This design was run with modified .lib files in place of the original ASAP7 PDK's. Gate delays, capacitances and power were changed (see the excerpt below), so these are not the results of the original ASAP7. The PDK's .lef, .gds and wire RC files are unchanged.

[src/rtl/fetch_queue.sv]
// Instruction fetch queue between instruction memory and decode.
// Holds {PC, instruction} pairs first-word-fall-through and drops them all on a front-end flush.
module fetch_queue #(
  parameter int DEPTH = 4,
  parameter int DW    = 32,
  parameter int AW    = 32
) (
  input  logic                     Clk,
  input  logic                     Reset,
  input  logic                     Flush,
  input  logic                     InValid,
  output logic                     InReady,
  input  logic [AW-1:0]            PCIn,
  input  logic [DW-1:0]            InstrIn,
  output logic                     OutValid,
  input  logic                     OutReady,
  output logic [AW-1:0]            PCOut,
  output logic [AW-1:0]            PCPlus4Out,
  output logic [DW-1:0]            InstrOut,
  output logic [$clog2(DEPTH):0]   Count,
  output logic                     Full,
  output logic                     Empty
);

  localparam int PW = $clog2(DEPTH);
  localparam int CW = PW + 1;

  logic [AW+DW-1:0] mem_reg [DEPTH];
  logic [PW-1:0]    wr_ptr_reg, wr_ptr_next;
  logic [PW-1:0]    rd_ptr_reg, rd_ptr_next;
  logic [CW-1:0]    count_reg, count_next;
  logic             full, empty, push, pop;
  logic [AW+DW-1:0] head;
  logic [AW-1:0]    head_pc;

  always_comb begin
    full  = (count_reg == CW'(DEPTH));
    empty = (count_reg == '0);
    // Flush suppresses any handshake presented on the same edge.
    push  = InValid & ~full & ~Flush;
    pop   = OutReady & ~empty & ~Flush;
  end

  always_comb begin
    wr_ptr_next = wr_ptr_reg;
    rd_ptr_next = rd_ptr_reg;
    count_next  = count_reg;
    if (Flush) begin
      wr_ptr_next = '0;
      rd_ptr_next = '0;
      count_next  = '0;
    end else begin
      if (push) wr_ptr_next = wr_ptr_reg + PW'(1);
      if (pop)  rd_ptr_next = rd_ptr_reg + PW'(1);
      if (push && !pop)      count_next = count_reg + CW'(1);
      else if (pop && !push) count_next = count_reg - CW'(1);
    end
  end

  always_ff @(posedge Clk or posedge Reset) begin
    if (Reset) begin
      wr_ptr_reg <= '0;
      rd_ptr_reg <= '0;
      count_reg  <= '0;
    end else begin
      wr_ptr_reg <= wr_ptr_next;
      rd_ptr_reg <= rd_ptr_next;
      count_reg  <= count_next;
    end
  end

  // Storage needs no reset: every read of it is masked while the queue is empty.
  always_ff @(posedge Clk) begin
    if (push) mem_reg[wr_ptr_reg] <= {PCIn, InstrIn};
  end

  always_comb begin
    head       = mem_reg[rd_ptr_reg];
    head_pc    = head[AW+DW-1:DW];
    PCOut      = empty ? '0 : head_pc;
    PCPlus4Out = empty ? '0 : head_pc + AW'(4);
    InstrOut   = empty ? '0 : head[DW-1:0];
    InReady    = ~full;
    OutValid   = ~empty;
    Count      = count_reg;
    Full       = full;
    Empty      = empty;
  end

endmodule

[config.mk]
export PLATFORM = asap7
export DESIGN_NAME = fetch_queue
export DESIGN_NICKNAME = d
export VERILOG_FILES = /design/src/rtl/fetch_queue.sv
export SDC_FILE = /design/constraint.sdc
export NUM_CORES = 1
export LEC_CHECK = 0
export BC_NLDM_LIB_FILES = /design/modified/asap7sc7p5t_AO_RVT_FF_nldm_211120.lib /design/modified/asap7sc7p5t_INVBUF_RVT_FF_nldm_220122.lib /design/modified/asap7sc7p5t_OA_RVT_FF_nldm_211120.lib /design/modified/asap7sc7p5t_SIMPLE_RVT_FF_nldm_211120.lib /design/modified/asap7sc7p5t_SEQ_RVT_FF_nldm_220123.lib
export BUFFER_PORTS_ARGS = -buffer_cell BUFx2_ASAP7_75t_R
export CAP_MARGIN = 20
export CELL_PAD_IN_SITES_DETAIL_PLACEMENT = 0
export CELL_PAD_IN_SITES_GLOBAL_PLACEMENT = 1
export CORE_UTILIZATION = 45
export CORNER = BC
export DETAILED_ROUTE_END_ITERATION = 6
export PLACE_DENSITY_LB_ADDON = 0.1
export RECOVER_POWER = 100
export SYNTH_ARGS = -nofsm -noshare
export SYNTH_HDL_FRONTEND = slang
export SYNTH_SLANG_ARGS = --single-unit
[constraint.sdc]
# times in ps, capacitances in fF
create_clock -name Clk -period 315 [get_ports Clk]
set_input_delay 47.25 -clock Clk [delete_from_list [all_inputs] [get_ports Clk]]
set_output_delay 47.25 -clock Clk [all_outputs]
set_load 3 [all_outputs]
[asap7_excerpts/config.mk]
# Excerpt of asap7/config.mk
# The design's config.mk overrides what is set with ?=.
export DONT_USE_CELLS          = *x1p*_ASAP7* *xp*_ASAP7*
export DONT_USE_CELLS          += SDF* ICG*
export PLACE_DENSITY ?= 0.60
export MIN_ROUTING_LAYER       ?= M2
export MIN_CLK_ROUTING_LAYER   ?= M4
export MAX_ROUTING_LAYER       ?= M7
[asap7_excerpts/tech.lef]
# Excerpt of asap7/lef/asap7_tech_1x_201209.lef
LAYER M1
  TYPE ROUTING ;
  DIRECTION VERTICAL ;
  PITCH 0.036 ;
  WIDTH 0.018 ;
END M1
LAYER M2
  TYPE ROUTING ;
  DIRECTION HORIZONTAL ;
  WIDTH 0.018 ;
  PITCH 0.045 0.036 ;
END M2
LAYER M3
  TYPE ROUTING ;
  DIRECTION VERTICAL ;
  PITCH 0.036 ;
  WIDTH 0.018 ;
END M3
LAYER M4
  TYPE ROUTING ;
  DIRECTION HORIZONTAL ;
  PITCH 0.048 ;
  WIDTH 0.024 ;
END M4
LAYER M5
  TYPE ROUTING ;
  DIRECTION VERTICAL ;
  PITCH 0.048 ;
  WIDTH 0.024 ;
END M5
LAYER M6
  TYPE ROUTING ;
  DIRECTION HORIZONTAL ;
  PITCH 0.064 ;
  WIDTH 0.032 ;
END M6
LAYER M7
  TYPE ROUTING ;
  DIRECTION VERTICAL ;
  PITCH 0.064 ;
  WIDTH 0.032 ;
  TYPE ROUTING ;
  DIRECTION VERTICAL ;
END M7
# Excerpt of asap7/lef/asap7sc7p5t_28_R_1x_220121a.lef
SITE asap7sc7p5t
  CLASS CORE ;
  SIZE 0.054 BY 0.270 ;
END asap7sc7p5t
[asap7_excerpts/setRC.tcl]
# Excerpt of asap7/setRC.tcl
# kohm/um and fF/um, for estimates until the routed wires are extracted.
set_layer_rc -layer M2 -resistance 4.62311E-02 -capacitance 1.84542E-01
set_layer_rc -layer M3 -resistance 3.63251E-02 -capacitance 1.53955E-01
set_layer_rc -layer M4 -resistance 2.03083E-02 -capacitance 1.89434E-01
set_layer_rc -layer M5 -resistance 1.93005E-02 -capacitance 1.71593E-01
set_layer_rc -layer M6 -resistance 1.18619E-02 -capacitance 1.76146E-01
set_layer_rc -layer M7 -resistance 1.25311E-02 -capacitance 1.47030E-01
set_wire_rc -signal -resistance 3.23151E-02 -capacitance 1.73323E-01
set_wire_rc -clock -resistance 5.13971E-02 -capacitance 1.44549E-01
[asap7_excerpts/modified/cells.lib]
/* modified .lib: these are not the original PDK's values */
/* Excerpt of the modified library that the flow read. Cells: for some kinds of gate, the type with
   the most instances after synthesis of run 1. Some cells of the worst setup path after layout of
   run 1 are included. Delay tables are given for some arcs of that path, cut to the rows and
   columns near its slews and loads. Of an arc's conditions, only those that set its delay on the
   path are kept. The other tables are samples, cut to their first index points. Units and nominal
   conditions, the same in each file, are given once. Other cells, attributes and tables are
   omitted. */
/* /design/modified/asap7sc7p5t_AO_RVT_FF_nldm_211120.lib (modified) */
library (asap7sc7p5t_AO_RVT_FF_nldm_211120) {
  delay_model : table_lookup;
  capacitive_load_unit (1,ff);
  leakage_power_unit : "1pW";
  time_unit : "1ps";
  voltage_unit : "1V";
  nom_voltage : 0.77;
  lu_table_template (delay_template_7x7_x1) {
    variable_1 : input_net_transition;
    variable_2 : total_output_net_capacitance;
  }
  power_lut_template (power_template_7x7_x1) {
    variable_1 : input_transition_time;
    variable_2 : total_output_net_capacitance;
  }
  cell (AO21x1_ASAP7_75t_R) {
    area : 0.08748;
    leakage_power () {
      value : 36.9068;
    }
    pin (Y) {
      direction : output;
      function : "(A1 * A2) + (B)";
      max_capacitance : 46.08;
      timing () {
        related_pin : "A1";
        timing_sense : positive_unate;
        timing_type : combinational;
        cell_rise (delay_template_7x7_x1) {
          index_1 ("5, 10, 20");
          index_2 ("0.72, 1.44");
          values ( \
            "7.3833, 8.74536", \
            "7.90902, 9.2733", \
            "8.77944, 10.1687" \
          );
        }
      }
      internal_power () {
        related_pin : "B";
        when : "(!A1 * !A2)";
        rise_power (power_template_7x7_x1) {
          index_1 ("5, 10, 20");
          index_2 ("0.72, 1.44");
          values ( \
            "0.133282, 0.139553", \
            "0.126883, 0.132042", \
            "0.123136, 0.127813" \
          );
        }
      }
    }
    pin (A1) {
      direction : input;
      capacitance : 0.75021;
      rise_capacitance : 0.75021;
      fall_capacitance : 0.740032;
    }
    pin (A2) {
      direction : input;
      capacitance : 0.767349;
      rise_capacitance : 0.767349;
      fall_capacitance : 0.767141;
    }
    pin (B) {
      direction : input;
      capacitance : 0.7677;
      rise_capacitance : 0.75845;
      fall_capacitance : 0.7677;
    }
  }
}
/* /design/modified/asap7sc7p5t_INVBUF_RVT_FF_nldm_220122.lib (modified) */
library (asap7sc7p5t_INVBUF_RVT_FF_nldm_211120) {
  lu_table_template (delay_template_7x7_x1) {
    variable_1 : input_net_transition;
    variable_2 : total_output_net_capacitance;
  }
  cell (BUFx2_ASAP7_75t_R) {
    area : 0.0729;
    leakage_power () {
      value : 53.0569;
    }
    pin (Y) {
      direction : output;
      function : "A";
      max_capacitance : 92.16;
      timing () {
        related_pin : "A";
        timing_sense : positive_unate;
        timing_type : combinational;
        cell_rise (delay_template_7x7_x1) {
          index_1 ("5, 10, 20");
          index_2 ("2.88, 5.76, 11.52");
          values ( \
            "8.78456, 11.1632, 15.664", \
            "9.6755, 12.0556, 16.5556", \
            "11.2521, 13.6262, 18.1255" \
          );
        }
      }
    }
    pin (A) {
      direction : input;
      capacitance : 0.594353;
      rise_capacitance : 0.594353;
      fall_capacitance : 0.594007;
    }
  }
  cell (BUFx3_ASAP7_75t_R) {
    area : 0.08748;
    pin (Y) {
      direction : output;
      function : "A";
      max_capacitance : 92.16;
      timing () {
        related_pin : "A";
        timing_sense : positive_unate;
        timing_type : combinational;
        cell_fall (delay_template_7x7_x1) {
          index_1 ("10, 20, 40");
          index_2 ("23.04, 46.08, 92.16");
          values ( \
            "18.5599, 28.9448, 49.6474", \
            "20.3528, 30.7267, 51.4376", \
            "23.2356, 33.6149, 54.3034" \
          );
        }
      }
    }
    pin (A) {
      direction : input;
      capacitance : 0.714318;
      rise_capacitance : 0.714167;
      fall_capacitance : 0.714318;
    }
  }
  cell (BUFx6f_ASAP7_75t_R) {
    area : 0.1458;
    pin (Y) {
      direction : output;
      function : "A";
      max_capacitance : 184.32;
      timing () {
        related_pin : "A";
        timing_sense : positive_unate;
        timing_type : combinational;
        cell_fall (delay_template_7x7_x1) {
          index_1 ("10, 20");
          index_2 ("23.04, 46.08, 92.16");
          values ( \
            "13.1063, 18.4678, 29.0405", \
            "14.8738, 20.2494, 30.8233" \
          );
        }
      }
    }
    pin (A) {
      direction : input;
      capacitance : 1.37315;
      rise_capacitance : 1.37315;
      fall_capacitance : 1.36951;
    }
  }
  cell (INVx1_ASAP7_75t_R) {
    area : 0.04374;
    leakage_power () {
      value : 15.3296;
    }
    pin (Y) {
      direction : output;
      function : "!A";
      max_capacitance : 46.08;
      timing () {
        related_pin : "A";
        timing_sense : negative_unate;
        timing_type : combinational;
        cell_rise (delay_template_7x7_x1) {
          index_1 ("5, 10, 20");
          index_2 ("0.72, 1.44");
          values ( \
            "5.40546, 7.46082", \
            "6.94372, 9.21103", \
            "9.12066, 12.1323" \
          );
        }
      }
    }
    pin (A) {
      direction : input;
      capacitance : 0.923017;
      rise_capacitance : 0.922965;
      fall_capacitance : 0.923017;
    }
  }
}
/* /design/modified/asap7sc7p5t_OA_RVT_FF_nldm_211120.lib (modified) */
library (asap7sc7p5t_OA_RVT_FF_nldm_211120) {
  lu_table_template (delay_template_7x7_x1) {
    variable_1 : input_net_transition;
    variable_2 : total_output_net_capacitance;
  }
  cell (OA211x2_ASAP7_75t_R) {
    area : 0.11664;
    leakage_power () {
      value : 46.1454;
    }
    pin (Y) {
      direction : output;
      function : "(A1 * B * C) + (A2 * B * C)";
      max_capacitance : 92.16;
      timing () {
        related_pin : "B";
        timing_sense : positive_unate;
        timing_type : combinational;
        when : "(A1 * !A2 * C)";
        cell_rise (delay_template_7x7_x1) {
          index_1 ("20, 40");
          index_2 ("1.44, 2.88");
          values ( \
            "17.3548, 19.5098", \
            "19.8604, 22.0337" \
          );
        }
      }
    }
    pin (A1) {
      direction : input;
      capacitance : 0.643988;
      rise_capacitance : 0.6386;
      fall_capacitance : 0.643988;
    }
    pin (A2) {
      direction : input;
      capacitance : 0.678799;
      rise_capacitance : 0.67838;
      fall_capacitance : 0.678799;
    }
    pin (B) {
      direction : input;
      capacitance : 0.52005;
      rise_capacitance : 0.52005;
      fall_capacitance : 0.512046;
    }
    pin (C) {
      direction : input;
      capacitance : 0.532241;
      rise_capacitance : 0.532241;
      fall_capacitance : 0.522579;
    }
  }
  cell (OA21x2_ASAP7_75t_R) {
    area : 0.10206;
    pin (Y) {
      direction : output;
      function : "(A1 * B) + (A2 * B)";
      max_capacitance : 92.16;
      timing () {
        related_pin : "A1";
        timing_sense : positive_unate;
        timing_type : combinational;
        cell_rise (delay_template_7x7_x1) {
          index_1 ("5, 10, 20");
          index_2 ("1.44, 2.88, 5.76");
          values ( \
            "11.8351, 13.75, 17.03", \
            "12.941, 14.8563, 18.1338", \
            "15.0612, 16.9568, 20.2276" \
          );
        }
      }
    }
    pin (A1) {
      direction : input;
      capacitance : 0.735845;
      rise_capacitance : 0.726043;
      fall_capacitance : 0.735845;
    }
    pin (A2) {
      direction : input;
      capacitance : 0.771703;
      rise_capacitance : 0.771703;
      fall_capacitance : 0.771621;
    }
    pin (B) {
      direction : input;
      capacitance : 0.757222;
      rise_capacitance : 0.757222;
      fall_capacitance : 0.74881;
    }
  }
}
/* /design/modified/asap7sc7p5t_SIMPLE_RVT_FF_nldm_211120.lib (modified) */
library (asap7sc7p5t_SIMPLE_RVT_FF_nldm_250407) {
  lu_table_template (delay_template_7x7) {
    variable_1 : input_net_transition;
    variable_2 : total_output_net_capacitance;
  }
  power_lut_template (power_template_7x7) {
    variable_1 : input_transition_time;
    variable_2 : total_output_net_capacitance;
  }
  cell (AND2x2_ASAP7_75t_R) {
    area : 0.08748;
    cell_leakage_power : 41.1253;
    leakage_power () {
      value : 41.1253;
    }
    pin (Y) {
      direction : output;
      function : "(A * B)";
      max_capacitance : 92.16;
      timing () {
        related_pin : "A";
        timing_sense : positive_unate;
        timing_type : combinational;
        cell_rise (delay_template_7x7) {
          index_1 ("5, 10");
          index_2 ("1.44, 2.88, 5.76");
          values ( \
            "14.0734, 16.4832, 20.6401", \
            "15.0128, 17.4203, 21.5717" \
          );
        }
      }
    }
    pin (A) {
      direction : input;
      capacitance : 0.599459;
      rise_capacitance : 0.599459;
      fall_capacitance : 0.58749;
    }
    pin (B) {
      direction : input;
      capacitance : 0.611632;
      rise_capacitance : 0.610707;
      fall_capacitance : 0.611632;
    }
  }
  cell (NAND2x1_ASAP7_75t_R) {
    area : 0.08748;
    cell_leakage_power : 48.195;
    leakage_power () {
      value : 48.195;
    }
    pin (Y) {
      direction : output;
      function : "(!A) + (!B)";
      max_capacitance : 46.08;
      timing () {
        related_pin : "A";
        timing_sense : negative_unate;
        timing_type : combinational;
        cell_rise (delay_template_7x7) {
          index_1 ("80, 160, 320");
          index_2 ("0.72, 1.44");
          values ( \
            "14.7076, 17.3337", \
            "20.7515, 24.2367", \
            "30.6345, 35.1059" \
          );
        }
      }
    }
    pin (A) {
      direction : input;
      capacitance : 1.45662;
      rise_capacitance : 1.45662;
      fall_capacitance : 1.41117;
    }
    pin (B) {
      direction : input;
      capacitance : 1.45874;
      rise_capacitance : 1.45657;
      fall_capacitance : 1.45874;
    }
  }
  cell (NOR2x1_ASAP7_75t_R) {
    area : 0.08748;
    cell_leakage_power : 27.5237;
    leakage_power () {
      value : 27.5237;
    }
    pin (Y) {
      direction : output;
      function : "(!A * !B)";
      max_capacitance : 46.08;
      timing () {
        related_pin : "A";
        timing_sense : negative_unate;
        timing_type : combinational;
        cell_rise (delay_template_7x7) {
          index_1 ("5, 10");
          index_2 ("0.72, 1.44, 2.88");
          values ( \
            "5.4229, 6.93272, 9.88574", \
            "6.39697, 7.95498, 10.9228" \
          );
        }
      }
      internal_power () {
        related_pin : "B";
        rise_power (power_template_7x7) {
          index_1 ("5, 10");
          index_2 ("0.72, 1.44, 2.88");
          values ( \
            "0.437083, 0.447184, 0.455308", \
            "0.425852, 0.434229, 0.445268" \
          );
        }
      }
    }
    pin (A) {
      direction : input;
      capacitance : 1.62327;
      rise_capacitance : 1.5686;
      fall_capacitance : 1.62327;
    }
    pin (B) {
      direction : input;
      capacitance : 1.64524;
      rise_capacitance : 1.64524;
      fall_capacitance : 1.64232;
    }
  }
  cell (OR2x2_ASAP7_75t_R) {
    area : 0.08748;
    cell_leakage_power : 75.8273;
    leakage_power () {
      value : 75.8273;
    }
    pin (Y) {
      direction : output;
      function : "(A) + (B)";
      max_capacitance : 92.16;
      timing () {
        related_pin : "A";
        timing_sense : positive_unate;
        timing_type : combinational;
        cell_rise (delay_template_7x7) {
          index_1 ("5, 10");
          index_2 ("1.44, 2.88");
          values ( \
            "10.7128, 12.4793", \
            "11.8833, 13.6452" \
          );
        }
      }
    }
    pin (A) {
      direction : input;
      capacitance : 0.694684;
      rise_capacitance : 0.679428;
      fall_capacitance : 0.694684;
    }
    pin (B) {
      direction : input;
      capacitance : 0.692171;
      rise_capacitance : 0.692171;
      fall_capacitance : 0.69148;
    }
  }
  cell (TIEHIx1_ASAP7_75t_R) {
    area : 0.04374;
    cell_leakage_power : 0.397829;
    leakage_power () {
      value : 0.397829;
    }
    pin (H) {
      direction : output;
      function : "1";
    }
  }
  cell (XNOR2x2_ASAP7_75t_R) {
    area : 0.16038;
    cell_leakage_power : 64.8333;
    leakage_power () {
      value : 64.8333;
    }
    pin (Y) {
      direction : output;
      function : "(A * B) + (!A * !B)";
      max_capacitance : 92.16;
      timing () {
        related_pin : "A";
        timing_sense : non_unate;
        timing_type : combinational;
        cell_rise (delay_template_7x7) {
          index_1 ("5, 10");
          index_2 ("1.44, 2.88, 5.76");
          values ( \
            "20.9427, 23.2327, 27.3442", \
            "22.1096, 24.4051, 28.5125" \
          );
        }
      }
    }
    pin (A) {
      direction : input;
      capacitance : 1.41773;
      rise_capacitance : 1.40934;
      fall_capacitance : 1.41773;
    }
    pin (B) {
      direction : input;
      capacitance : 1.32879;
      rise_capacitance : 1.32879;
      fall_capacitance : 1.20286;
    }
  }
}
/* /design/modified/asap7sc7p5t_SEQ_RVT_FF_nldm_220123.lib (modified) */
library (asap7sc7p5t_SEQ_RVT_FF_nldm_220123) {
  lu_table_template (delay_template_7x7) {
    variable_1 : input_net_transition;
    variable_2 : total_output_net_capacitance;
  }
  power_lut_template (passive_power_template_7x1) {
    variable_1 : input_transition_time;
  }
  cell (DFFASRHQNx1_ASAP7_75t_R) {
    area : 0.37908;
    pin (QN) {
      direction : output;
      function : "IQN";
      max_capacitance : 46.08;
      timing () {
        related_pin : "CLK";
        timing_sense : non_unate;
        timing_type : rising_edge;
        cell_fall (delay_template_7x7) {
          index_1 ("5, 10");
          index_2 ("0.72, 1.44, 2.88");
          values ( \
            "25.5657, 28.3085, 32.7296", \
            "26.6382, 29.3845, 33.8061" \
          );
        }
      }
    }
    pin (CLK) {
      direction : input;
      capacitance : 0.75976;
      rise_capacitance : 0.75976;
      fall_capacitance : 0.759467;
    }
    pin (D) {
      direction : input;
      capacitance : 0.941378;
      rise_capacitance : 0.941378;
      fall_capacitance : 0.936972;
    }
    pin (RESETN) {
      direction : input;
      capacitance : 1.21239;
      rise_capacitance : 1.21239;
      fall_capacitance : 1.20846;
    }
    pin (SETN) {
      direction : input;
      capacitance : 1.75833;
      rise_capacitance : 1.75479;
      fall_capacitance : 1.75833;
    }
    ff (IQN,IQNN) {
      clear : "!SETN";
      clocked_on : "CLK";
      next_state : "!D";
      preset : "!RESETN";
    }
  }
  cell (DFFHQNx1_ASAP7_75t_R) {
    area : 0.2916;
    leakage_power () {
      value : 54.2513;
    }
    pin (QN) {
      direction : output;
      function : "IQN";
      max_capacitance : 46.08;
    }
    pin (CLK) {
      direction : input;
      capacitance : 0.788235;
      rise_capacitance : 0.781348;
      fall_capacitance : 0.788235;
      internal_power () {
        when : "(!D * !QN)";
        fall_power (passive_power_template_7x1) {
          index_1 ("5, 10, 20");
          values ( \
            "0.70074, 0.695084, 0.69005" \
          );
        }
      }
    }
    pin (D) {
      direction : input;
      capacitance : 0.938238;
      rise_capacitance : 0.938238;
      fall_capacitance : 0.935077;
    }
    ff (IQN,IQNN) {
      clocked_on : "CLK";
      next_state : "!D";
    }
  }
}
# results with the modified .lib
-- Word-level counts from Yosys, hierarchy flattened
Memories as Yosys holds them, arrays and structs flattened.
Cells that the tools add are included.
- bits of input ports: 69
- ROM bits: 0
- RAM bits: 256
- memories kept: 1
- register bits after elaboration: 7
- output and inout bits: 103
- logic and storage cells: 37
- latch bits: 0
- multiply operators: 0
- shifts and indexed selects: 0
- reductions and logical operators: 8
- multiplexer cells: 12
- div/mod/pow operators: 0
- bitwise gates (word level): 7
- $add $sub $neg: 5
- eq/ne operators: 1
- $lt $le $gt $ge: 0
- memory list (name ; words ; bits a word ; read ports ; clocked after Yosys merged registers in ; write ports ; line ; source):
    mem_reg ; 4 ; 64 ; 1 ; 0 ; 1 ; 28 ; logic [AW+DW-1:0] mem_reg [DEPTH];
- operator list (operator ; count):
    32-bit 2-to-1 mux ; 3
    32-bit by 3-bit adder with 32-bit output, second input constant ; 1
    3-bit 2-to-1 mux ; 3
    2-bit 2-to-1 mux ; 4
    2-bit by 1-bit adder with 2-bit output, second input constant ; 2
    1-bit AND ; 4
    2-bit nonzero test ; 2
    3-bit by 1-bit adder with 3-bit output, second input constant ; 1
    3-bit == test, second input constant ; 1
    3-bit zero test ; 1
    1-bit NOT ; 3
    3-bit nonzero test ; 1
    3-bit by 1-bit subtractor with 3-bit output, second input constant ; 1
    1-bit logical AND ; 2
    1-bit zero test ; 2
    1-bit 2-to-1 mux ; 2

-- Logic depth before layout (Yosys ltp)
Gate-level depths: netlist of run 1.
- depth in word-level cells: 9
- mapped depth: 11
- mapped depth without buffers: 7

-- Worst setup path before layout of run 1
No wires, ideal clock.
- path type: reg-to-output
- start point: reg rd_ptr_reg[0]
- end point: out PCPlus4Out[30]
- required time: 267.8 ps
- cell stages (with the launch flop): 10
- data arrival time: 206.1 ps
- setup slack: 61.6 ps
- buffers on the path: 2
- cell sequence: DFFASRHQNx1 BUFx12f BUFx4f NAND2x1 OA211x2 OA222x2 AND5x2 AND4x2 OR2x2 AND3x2
- cells in the longest elaborated chain, start to end: 3
- RTL lines (what ; line ; source):
    start, declared ; 30 ; logic [PW-1:0] rd_ptr_reg, rd_ptr_next;
    start signal, assigned ; 67 ; rd_ptr_reg <= rd_ptr_next;
    memory read 4 x 64 bit ; -- ;
    32-bit by 3-bit adder with 32-bit output ; 81 ; PCPlus4Out = empty ? '0 : head_pc + AW'(4);
    32-bit 2-to-1 mux ; 81 ;
    end, declared ; 18 ; output logic [AW-1:0] PCPlus4Out,
No other way between the ends.

-- Worst setup path in the final report of run 1
- start point: reg rd_ptr_reg[0]
- end point: out InstrOut[8]
- cells in the longest elaborated chain, start to end: 2
- RTL lines (what ; line ; source):
    memory read 4 x 64 bit ; -- ;
    32-bit 2-to-1 mux ; 82 ; InstrOut = empty ? '0 : head[DW-1:0];
    end, declared ; 19 ; output logic [DW-1:0] InstrOut,
No other way between the ends.

-- The excerpt's cells in the synthesized netlist of run 1
- cells by type (library cell ; count ; total area (sq um)):
    AO21x1 ; 271 ; 23.707
    NOR2x1 ; 262 ; 22.920
    DFFHQNx1 ; 256 ; 74.650
    NAND2x1 ; 120 ; 10.498
    INVx1 ; 112 ; 4.899
    BUFx2 ; 106 ; 7.727
    OA211x2 ; 102 ; 11.897
    AND2x2 ; 66 ; 5.774
    OA21x2 ; 38 ; 3.878
    OR2x2 ; 23 ; 2.012
    DFFASRHQNx1 ; 7 ; 2.654
    XNOR2x2 ; 7 ; 1.123
    BUFx6f ; 1 ; 0.146
    BUFx3 ; 1 ; 0.087
    TIEHIx1 ; 1 ; 0.044
    types not in the excerpt (23) ; 112 ; 16.038
    all cells ; 1485 ; 188.053

-- Slew, load and delay along the final worst setup path of run 1
With extracted wires. A load is pins plus wire; the timer also models wire resistance, so a delay can differ from the table's value at that load.
- path type: reg-to-output
- launch clock arrival: 40.7 ps
- arc by arc (library cell ; arc ; edge in and out ; input wire delay (ps) ; input slew (ps) ; fanout ; output load (fF) ; cell delay (ps) ; output arrival (ps)):
    DFFASRHQNx1 ; CLK to QN ; rise to fall ; 0.0 ; 8.0 ; 2 ; 2.86 ; 33.2 ; 73.9
    BUFx6f ; A to Y ; fall to fall ; 0.2 ; 19.0 ; 32 ; 34.67 ; 13.5 ; 87.6
    BUFx3 ; A to Y ; fall to fall ; 2.2 ; 22.6 ; 98 ; 114.11 ; 24.0 ; 113.8
    NAND2x1 ; A to Y ; fall to rise ; 85.2 ; 272.2 ; 1 ; 0.65 ; 27.2 ; 226.2
    OA211x2 ; B to Y ; rise to rise ; 0.0 ; 26.7 ; 1 ; 0.77 ; 17.2 ; 243.4
    OA21x2 ; A1 to Y ; rise to rise ; 0.0 ; 10.7 ; 1 ; 0.98 ; 12.5 ; 255.9
    BUFx2 ; A to Y ; rise to rise ; 0.1 ; 6.2 ; 1 ; 3.69 ; 9.4 ; 265.4
- data arrival time: 266.1 ps
- required time: 267.8 ps
- setup slack: 1.7 ps

# results with the modified .lib
==> metrics.txt, run 1 <==
M3 Wirelength 1768 um; GRT Residual Overflow 0; CTS root buffer BUFx4; M2 usage 22.27%; H-tree levels 2; Clock Skew between 3 and 4 ps; gpl congestion 0.5563; CP startpoint rd_ptr_reg[0]; # setup viols final 0; R2R Path Start Count[2]; # rows 75; relative slew slack 10.22%; RSZ-0062 raised after global routing false; Top Ports 172; Final Cycle Share 99.46%; DRC Markers 0; chip height 22.44 um; prevailing post-synth register cell DFFHQNx1; Slew Limit Fails 0; TritonRoute pass-1 iters 4; synthesized cell area between 150 and 200 um^2; cts hold-fix bufs 0; largest net degree at the start of global routing 99; Syn Area/Cell 0.1266 um^2; minimum clock period between 300 and 400 ps; antenna viol nets, final 0; gr busiest metal M2; clock sink total 263; Starting Density 45.50%; Final nets 1700; Synth cell types 38; R2R setup slack 31 ps; Port Buffers roughly 170; routed vias 12526; critical path class reg -> out; # diodes 0; first-pass GRT wire length 6014 um; TritonCTS clock tree built; YS warnings 1; Sequential cell area 77.30 um^2; CTS clock-pin slew for the worst setup and hold paths around 8 ps; Min Hold Slack approximately 14 ps; routed length per instance 2.148 um; Bufs on Longest Clock Path 3; Crit path required time around 270 ps; cts bufs inserted 39; fmax between 3000 and 4000 MHz; Worst Hold Launch Flush; setup TNS 0 ps; status finished, violations left; Place WS 40.92 ps; placed cells 1735; placeable core area 413.3 um^2; asr flop ratio synth ~2.7%; vias in the first global route 11629; Hold Crit Class in -> reg; die width 22.44 um; worst setup margin 1.700 ps; M4 routed WL roughly 280 um; FILL cells 2282; Largest register FFs 256; Area growth, synth to finish 12.70%; synthesized instance count 1485; fin cells 1810; Final HPWL DP around 2600 um; later-pin clock latency in the skew report 41 ps; M2 Routed Length 1698 um; PwrDens 24280 nW/um^2; failing checks max-capacitance violations; crit path launch type flip-flop; IR drop worst, VDD 5.357 mV; FF-to-FF End mem_reg[0][42]; Seq/Total Area, Yosys 41.11%; vias per inst 6.920; die area 503.6 um^2; Arrival @ worst endpoint 266 ps; Multi-input gate area 97.32 um^2; Slew @ Worst Pin 287.3 ps; synthesis-stage register bit count 263; final count of hold timing violations 0; max cap viols 1; fraction of layout cells with a size suffix above 1 33.61%; M4 Track Usage GR 2.642%; worst reg2reg path depth 8; DR iter-0 viols 282; crit-path max FO 98; Total Routing Usage GR 9.194%; routed wire length 3888 um; Setup crit end InstrOut[8]; Leak 63.47 nW; M3 Use GR 17.37%; fin util between 50% and 60%; CP endpoint kind output port
-- per-stage QoR --
stage / total power [mW] / instance area (um^2)
final: 5.147 / 211.9
after global routing: 5.310 / 211.9
after CTS: 5.172 / 212.6
after detailed placement: 3.877 / 201.0
after global placement: 3.871 / 201.0
after floorplan: 3.671 / 188.3
-- power by group --
| group | total [mW] | internal [mW] | leakage, nW | switching (mW) |
|---|---|---|---|---|
| Sequential | 2.29 | 1.87 | 14.1 | 0.425 |
| Clock | 1.29 | 0.663 | 6.15 | 0.626 |
| Combinational | 1.57 | 0.773 | 43.2 | 0.792 |
-- what timing repair did --
| item | CTS | global route |
|---|---|---|
| setup buffers | 2 | 3 |
| gates cloned | 0 | 0 |
| endpoints found under the setup margin | 1 | 4 |
| pin swaps | 1 | 5 |
| resized for setup | 2 | 7 |
-- worst min-delay path by stage --
stage / to / slack, ps / cells after the start
final: Count[1] / 14 / 2
after global routing: Count[1] / 10 / 2
after CTS: Count[1] / 11 / 2
after global placement: Count[2] / 35 / 1
after floorplan: Count[2] / 33 / 1
after detailed placement: mem_reg[2][47] / 34 / 2
-- layer usage --
metal | part of all wire (%) | vias up
M1 | - | 5215
M2 | 44 | 6687
M3 | 45 | 481
M4 | 7.1 | 143
M5 | 3.7 | 0
M6 | 0 | 0
M7 | 0 | -
-- synthesized netlist by cell type, drive strengths merged, types with 2 or more instances --
| cell | count | area share, % |
|---|---|---|
| DFFASRHQN | 7 | 1.4 |
| INV | 116 | 2.7 |
| NOR2 | 262 | 12 |
| NAND2 | 120 | 5.6 |
| OA21 | 38 | 2.1 |
| AND2 | 66 | 3.1 |
| AO21 | 271 | 13 |
| DFFHQN | 256 | 40 |
| BUF | 112 | 4.6 |
| AOI21 | 4 | 0.25 |
| NOR3 | 2 | 0.17 |
| AND3 | 34 | 1.7 |
| AOI22 | 6 | 0.47 |
| AND4 | 3 | 0.17 |
| AOI211 | 4 | 0.37 |
| OAI21 | 10 | 0.62 |
| NAND3 | 2 | 0.17 |
| OA222 | 4 | 0.37 |
| OA211 | 102 | 6.3 |
| XNOR2 | 7 | 0.60 |
| OR2 | 23 | 1.1 |
| AO211 | 24 | 3.0 |
| OR3 | 4 | 0.19 |
| AND5 | 3 | 0.28 |
-- worst max-delay path, stage by stage (launching register included) --
cell         delay, ps
DFFASRHQNx1         33
BUFx6f              13
BUFx3               24
NAND2x1             27
OA211x2             17
OA21x2              12
BUFx2                9
-- cells by family after synthesis --
group                     Yosys count  share of synthesized area (%)
AOI/OAI and AO/OA                 465                          26.22
xor gates and xnor gates            8                         0.6823
buffers and inverters             228                          7.365
DFF                               263                          41.11
other                               1                        0.02326
and+or+nand+nor                   520                          24.60
-- cell usage in the layout (no fill, tap or decap), types with 3 or more instances in the layout --
cell         count
OR2x2           23
BUFx3            9
DFFASRHQNx1      7
AND3x2           3
AND3x1          29
BUFx12          12
OA222x2          4
BUFx6f           4
OR3x1            3
AND2x2          64
TIEHIx1          7
NAND2x1        120
OA211x2        102
AO21x1         270
BUFx5           14
AO211x2         24
BUFx4            5
OAI21x1         10
AOI21x1          4
DFFHQNx1       256
BUFx2          197
NOR2x1         262
OA21x2          38
XNOR2x2          7
INVx1          114
AOI22x1          6
AOI211x1         4
BUFx8           36
-- final cells by class --
type	instances	area share (%)
clock buffers	68	5.338
clock inverters	2	0.06192
inverters	116	2.415
multi-input cells	993	45.92
flip-flops and latches	263	36.47
well taps	150	2.064
tie cells	7	0.1445
repair buffers	211	7.581
Power figures use the tool's default switching activity.
==> inputs of run 2 (changes only) <==
==> constraint.sdc (replaced) <==
# times in ps, capacitances in fF
create_clock -name Clk -period 315 [get_ports Clk]
set_input_delay 15.75 -clock Clk [delete_from_list [all_inputs] [get_ports Clk]]
set_output_delay 15.75 -clock Clk [all_outputs]
set_load 3 [all_outputs]
# results with the modified .lib
==> metrics.txt, run 2 (same netlist as run 1, synthesis figures left out) <==
status finished, violations left; failing checks max-capacitance violations, max-slew violations; # setup viols final 0; Hold Path Depth 5; antenna viol nets, final 0; Final Cycle Share 96.64%; routed length per instance 1.934 um; relative slew slack -12.01%; Setup Buffers After CTS 0; Comb pwr share about a third; first-pass GRT wire length 6352 um; vias per inst between 6 and 7; Slew @ Worst Pin between 300 and 400 ps; Port Buffers between 150 and 200; Area growth, synth to finish 21.57%; Largest register FFs 256; FILL cells 2400; PwrDens 22530 nW/um^2; Leak ~69 nW; Clock Skew about 3.2 ps; TritonRoute pass-1 iters 3; Sequential cell area 77.30 um^2; vias in the first global route between 10000 and 15000; H-tree levels 2; CTS root buffer BUFx4; commonest non-fill, non-tap cell in the layout BUFx2; Arrival @ worst endpoint approximately 290 ps; Total Routing Usage GR 9.531%; clock sink total 263; Top Ports 172; later-pin clock latency in the skew report between 40 and 50 ps; cts hold-fix bufs 266; sequential power share roughly 45%; DRC Markers 0; Starting Density 45.50%; TritonCTS clock tree built; largest net degree at the start of global routing around 110; Final nets 1958; Bufs on Longest Clock Path 3; PostCTS Resize Cnt 0; Slew Limit Fails 45; cts bufs inserted 39; CP endpoint kind output port; fin util 55.31%; max cap viols 1; fraction of layout cells with a size suffix above 1 42.15%; most frequent cells in the layout BUFx2, AO21x1, NOR2x1; Crit path required time 299 ps; Final HPWL DP 2530 um; final count of hold timing violations 0; crit-path max FO 106; IR drop worst, VDD 5.306 mV; Net Sw Frac 36.28%; gpl congestion between 0.5 and 0.6; minimum clock period 304.4 ps; GRT Residual Overflow 0; fmax 3285 MHz; NetSw 1.868 mW; crit path launch type flip-flop; critical path class reg -> out; routed wire length 3988 um; DR iter-0 viols 208; CP max stage delay 33 ps; Crit path depth 6; chip height 22.44 um; RSZ-0062 raised after global routing false; Multi-input gate area 97.00 um^2; Clk pwr share around 23%; slowest stage cell on the critical path DFFASRHQNx1; routed vias 13579; CTS clock-pin slew for the worst setup and hold paths 8 ps; crit path cell chain BUFx6f > BUFx3 > NAND2x1 > OA211x2 > OA21x2 > BUFx2; Buf/Inv on CP 3; setup TNS 0 ps; Hold Crit Class in -> reg; die width 22.44 um; Top Family by Delay on Critical Path buffers and inverters; internal power 3.282 mW; placeable core area 413.3 um^2; Min Hold Slack 4.155 ps; die area between 500 and 600 um^2; # diodes 0; worst reg2reg path depth 9; # rows 75
run 2: cell types whose count changed in the layout (fill, tap and decap cells not counted), moves of 2 or more:
cell / change
BUFx5: -2
BUFx10: -2
AND2x2: +2
INVx2: +2
AND2x4: -2
BUFx2: +263
BUFx12: -6
BUFx3: -5
run 2: worst paths after layout:
path | slack, ps | to | startpoint
setup / recovery | 11 | InstrOut[10] | rd_ptr_reg[0]
setup reg to reg | 19 | mem_reg[2][38] | Count[2]
max in group asynchronous | 295 | wr_ptr_reg[0] | Reset
hold / removal | 4 | mem_reg[2][23] | InstrIn[23]
min in group asynchronous | 7 | rd_ptr_reg[1] | Reset
hold reg to reg | 35 | mem_reg[2][48] | mem_reg[2][48]
run 2: tightest hold or removal path: stages:
cell and delay, ps:
BUFx2 6, BUFx2 7, BUFx2 6, BUFx2 8
AO21x1 9
run 2: metal layers:
layer / GRT usage (%) / wire length (um) / vias up / part of all wire [%]
M7: 0 / 0 / - / 0
M6: 0 / 0 / 0 / 0
M5: 2.177 / 121 / 0 / 3.0
M4: 2.865 / 280 / 137 / 7.0
M3: 19.43 / 1907 / 505 / 48
M2: 21.97 / 1679 / 7212 / 42
M1: - / - / 5725 / -
run 2: final cells by class:
| class | count | area share (%) |
|---|---|---|
| Clock inverter | 5 | 0.1339 |
| Timing Repair Buffer | 469 | 15.14 |
| Sequential cell | 263 | 33.81 |
| Multi-Input combinational cell | 993 | 42.43 |
| Inverter | 116 | 2.232 |
| Tap cell | 150 | 1.913 |
| Tie cell | 7 | 0.1339 |
| Clock buffer | 59 | 4.203 |
run 2: power by group through the flow:
stage	sequential [mW]	clock [mW]	combinational, mW
2_1_floorplan	2.29	0	1.38
3_3_place_gp	2.31	0	1.55
3_5_place_dp	2.31	0	1.56
4_1_cts	2.29	1.19	1.68
5_1_grt	2.31	1.24	1.77
6_report	2.29	1.18	1.68
run 2: per-stage QoR:
step                      cell area (um^2)  power [mW]  instances  setup slack, ps
after detailed placement             200.4       3.873       1729            59.07
after global placement               200.4       3.868       1729            59.19
after CTS                            229.7       5.171       2059            13.94
after floorplan                      188.3       3.671       1491            93.13
after global routing                 228.6       5.319       2062            5.037
final                                228.6       5.150       2062            10.57
==> inputs of run 3 (changes only) <==
- ABC_AREA: default -> 1
- clock period: 315 -> 335 ps (I/O delays scaled with it)
# results with the modified .lib
==> metrics.txt, run 3 <==
status finished, violations left; failing checks max-capacitance violations; Place WS 76.16 ps; first-pass GRT wire length 7459 um; fraction of layout cells with a size suffix above 1 31.76%; worst setup margin about 1.3 ps; Final nets ~2100; CP endpoint kind output port; crit path launch type flip-flop; Seq/Total Area, Yosys between 30% and 40%; M4 routed WL 320 um; asr flop ratio synth about 2.7%; Synth top area share 35.24%; FF-to-FF End mem_reg[1][22]; die area 561.5 um^2; Slew Limit Fails 0; clock sink total 263; Largest register FFs ~260; Placement Cell Area 220.4 um^2; Arrival @ worst endpoint around 320 ps; most frequent CP cell NAND2x1; Starting Density between 40% and 50%; Slew @ Worst Pin 220.3 ps; slowest stage cell on the critical path BUFx2; antenna viol nets, final 0; IR drop worst, VDD between 10 and 15 mV; Total Routing Usage GR about a tenth; RSZ-0062 raised after global routing false; Hold Crit Class in -> reg; M2 Routed Length 2024 um; Leak 71.40 nW; FILL cells 2677; Bufs on Longest Clock Path 3; CP max stage delay between 30 and 40 ps; TritonRoute pass-1 iters 4; CTS clock-pin slew for the worst setup and hold paths 11 ps; synthesized instance count 1737; Port Buffers between 150 and 200; minimum clock period approximately 330 ps; synth top area cells DFFHQNx1, AO21x1, NAND2x1, NOR2x1, OA21x2; DR iter-0 viols 257; most frequent cell after synthesis AO21x1; # setup viols final 0; Worst Hold Launch InstrIn[12]; routed length per instance ~2.1 um; crit path cell chain BUFx6f > CKINVDCx16 > BUFx2 > NAND2x1 > AO21x1 > AOI22x1 > NAND2x1 > NOR2x1 > NAND2x1 > OAI21x1 > AOI21x1 > BUFx2; critical path class reg -> out; fin util between 50% and 60%; Min Hold Slack 1.775 ps; Synth cell types 33; Multi-input gate area 114.9 um^2; Post-synth top cells AO21x1, NAND2x1, DFFHQNx1; placed cells between 1500 and 2000; area leader, netlist DFFHQNx1; power after layout 7.703 mW; synthesis-stage register bit count 263; TritonCTS clock tree built; Final HPWL DP roughly 3100 um; Hold Path Depth 4; Crit path required time ~320 ps; fin cells 2232; DRC Markers 0; Top Ports 172; largest net degree at the start of global routing 111; # rows 80; Final Cycle Share 99.62%; setup TNS 0 ps; max cap viols 2; gpl congestion 0.5621; Sequential cell area roughly 77 um^2; die width 23.70 um; R2R Path Start Count[1]; most frequent cells in the layout BUFx2, AO21x1, NAND2x1; routed vias 15533; synthesized cell area 211.8 um^2; M3 Wirelength 2282 um; vias in the first global route ~15000; Top Family by Delay on Critical Path buffers and inverters; YS warnings 1; PwrDens about 32000 nW/um^2; Clock Skew 5.071 ps; final count of hold timing violations 0; # diodes 0; Buf/Inv on CP 4; H-tree levels 1; later-pin clock latency in the skew report 40 ps; prevailing post-synth register cell DFFHQNx1; Area growth, synth to finish 14.64%; routed wire length roughly 4700 um; Setup Buffers After CTS 0; worst reg2reg path depth 7; cts bufs inserted 18; fmax 2996 MHz; design area 242.8 um^2; placeable core area 467.7 um^2; CTS root buffer BUFx8; commonest non-fill, non-tap cell in the layout BUFx2; vias per inst between 6 and 7; R2R setup slack 71 ps; crit-path max FO 83; GRT Residual Overflow 0; Worst Hold End mem_reg[3][12]; chip height roughly 24 um; PostCTS Resize Cnt 0; relative slew slack 31.16%; Syn Area/Cell 0.1219 um^2
## run 3: worst register-to-register path, stage by stage (launching register included)
cell and delay (ps):
DFFASRHQNx1 43, NAND2x1 26, OA21x2 24, INVx1 11
OR4x1 72, BUFx2 46, NAND2x1 21, OA21x2 13
## run 3: routing by layer
layer  track usage (%)  vias to the layer above  share of wire, %
M7                   0                        -                 0
M6                   0                        0                 0
M5               1.708                        2               2.5
M4               2.186                      110               6.7
M3               20.99                      570                48
M2               24.18                     8543                43
M1                   -                     6308                 -
## run 3: cell families after synthesis
family / count (synthesis) / synth area share (%)
buffers and inverters: 289 / 9.197
AO/OA/AOI/OAI: 655 / 31.44
other: 1 / 0.02065
AND/OR/NAND/NOR: 528 / 22.76
flip-flops: 263 / 36.50
XOR/XNOR: 1 / 0.07572
## run 3: worst max-delay path by stage
stage / start / end / slack, ps / cells after the start
6_report: rd_ptr_reg[0] / PCPlus4Out[27] / 1 / 12
5_1_grt: rd_ptr_reg[0] / PCPlus4Out[22] / 13 / 11
4_1_cts: rd_ptr_reg[0] / PCPlus4Out[22] / 34 / 11
3_5_place_dp: rd_ptr_reg[0] / PCPlus4Out[22] / 76 / 11
3_3_place_gp: rd_ptr_reg[0] / PCPlus4Out[29] / 81 / 12
2_1_floorplan: rd_ptr_reg[1] / PCPlus4Out[30] / 160 / 11
## run 3: power breakdown
group,switching [mW],leakage (nW),internal (mW)
sequential,0.417,13.6,2.10
combinational,2.53,53.8,1.68
clock,0.597,4.00,0.379
## run 3: area by class of cell
class / instances / share of cell area (%)
clock buffer: 24 / 2.564
clock inverter: 8 / 0.3603
inverter: 165 / 3.140
multi-input combinational: 1184 / 47.32
sequential: 263 / 31.84
tap: 160 / 1.921
tie: 7 / 0.1261
timing repair buffer: 421 / 12.73
## run 3: what timing repair did
item / 4_1_cts / 5_1_grt
endpoints found under the hold margin: 186 / 11
setup endpoints to repair: 0 / 0
hold buffers: 214 / 7
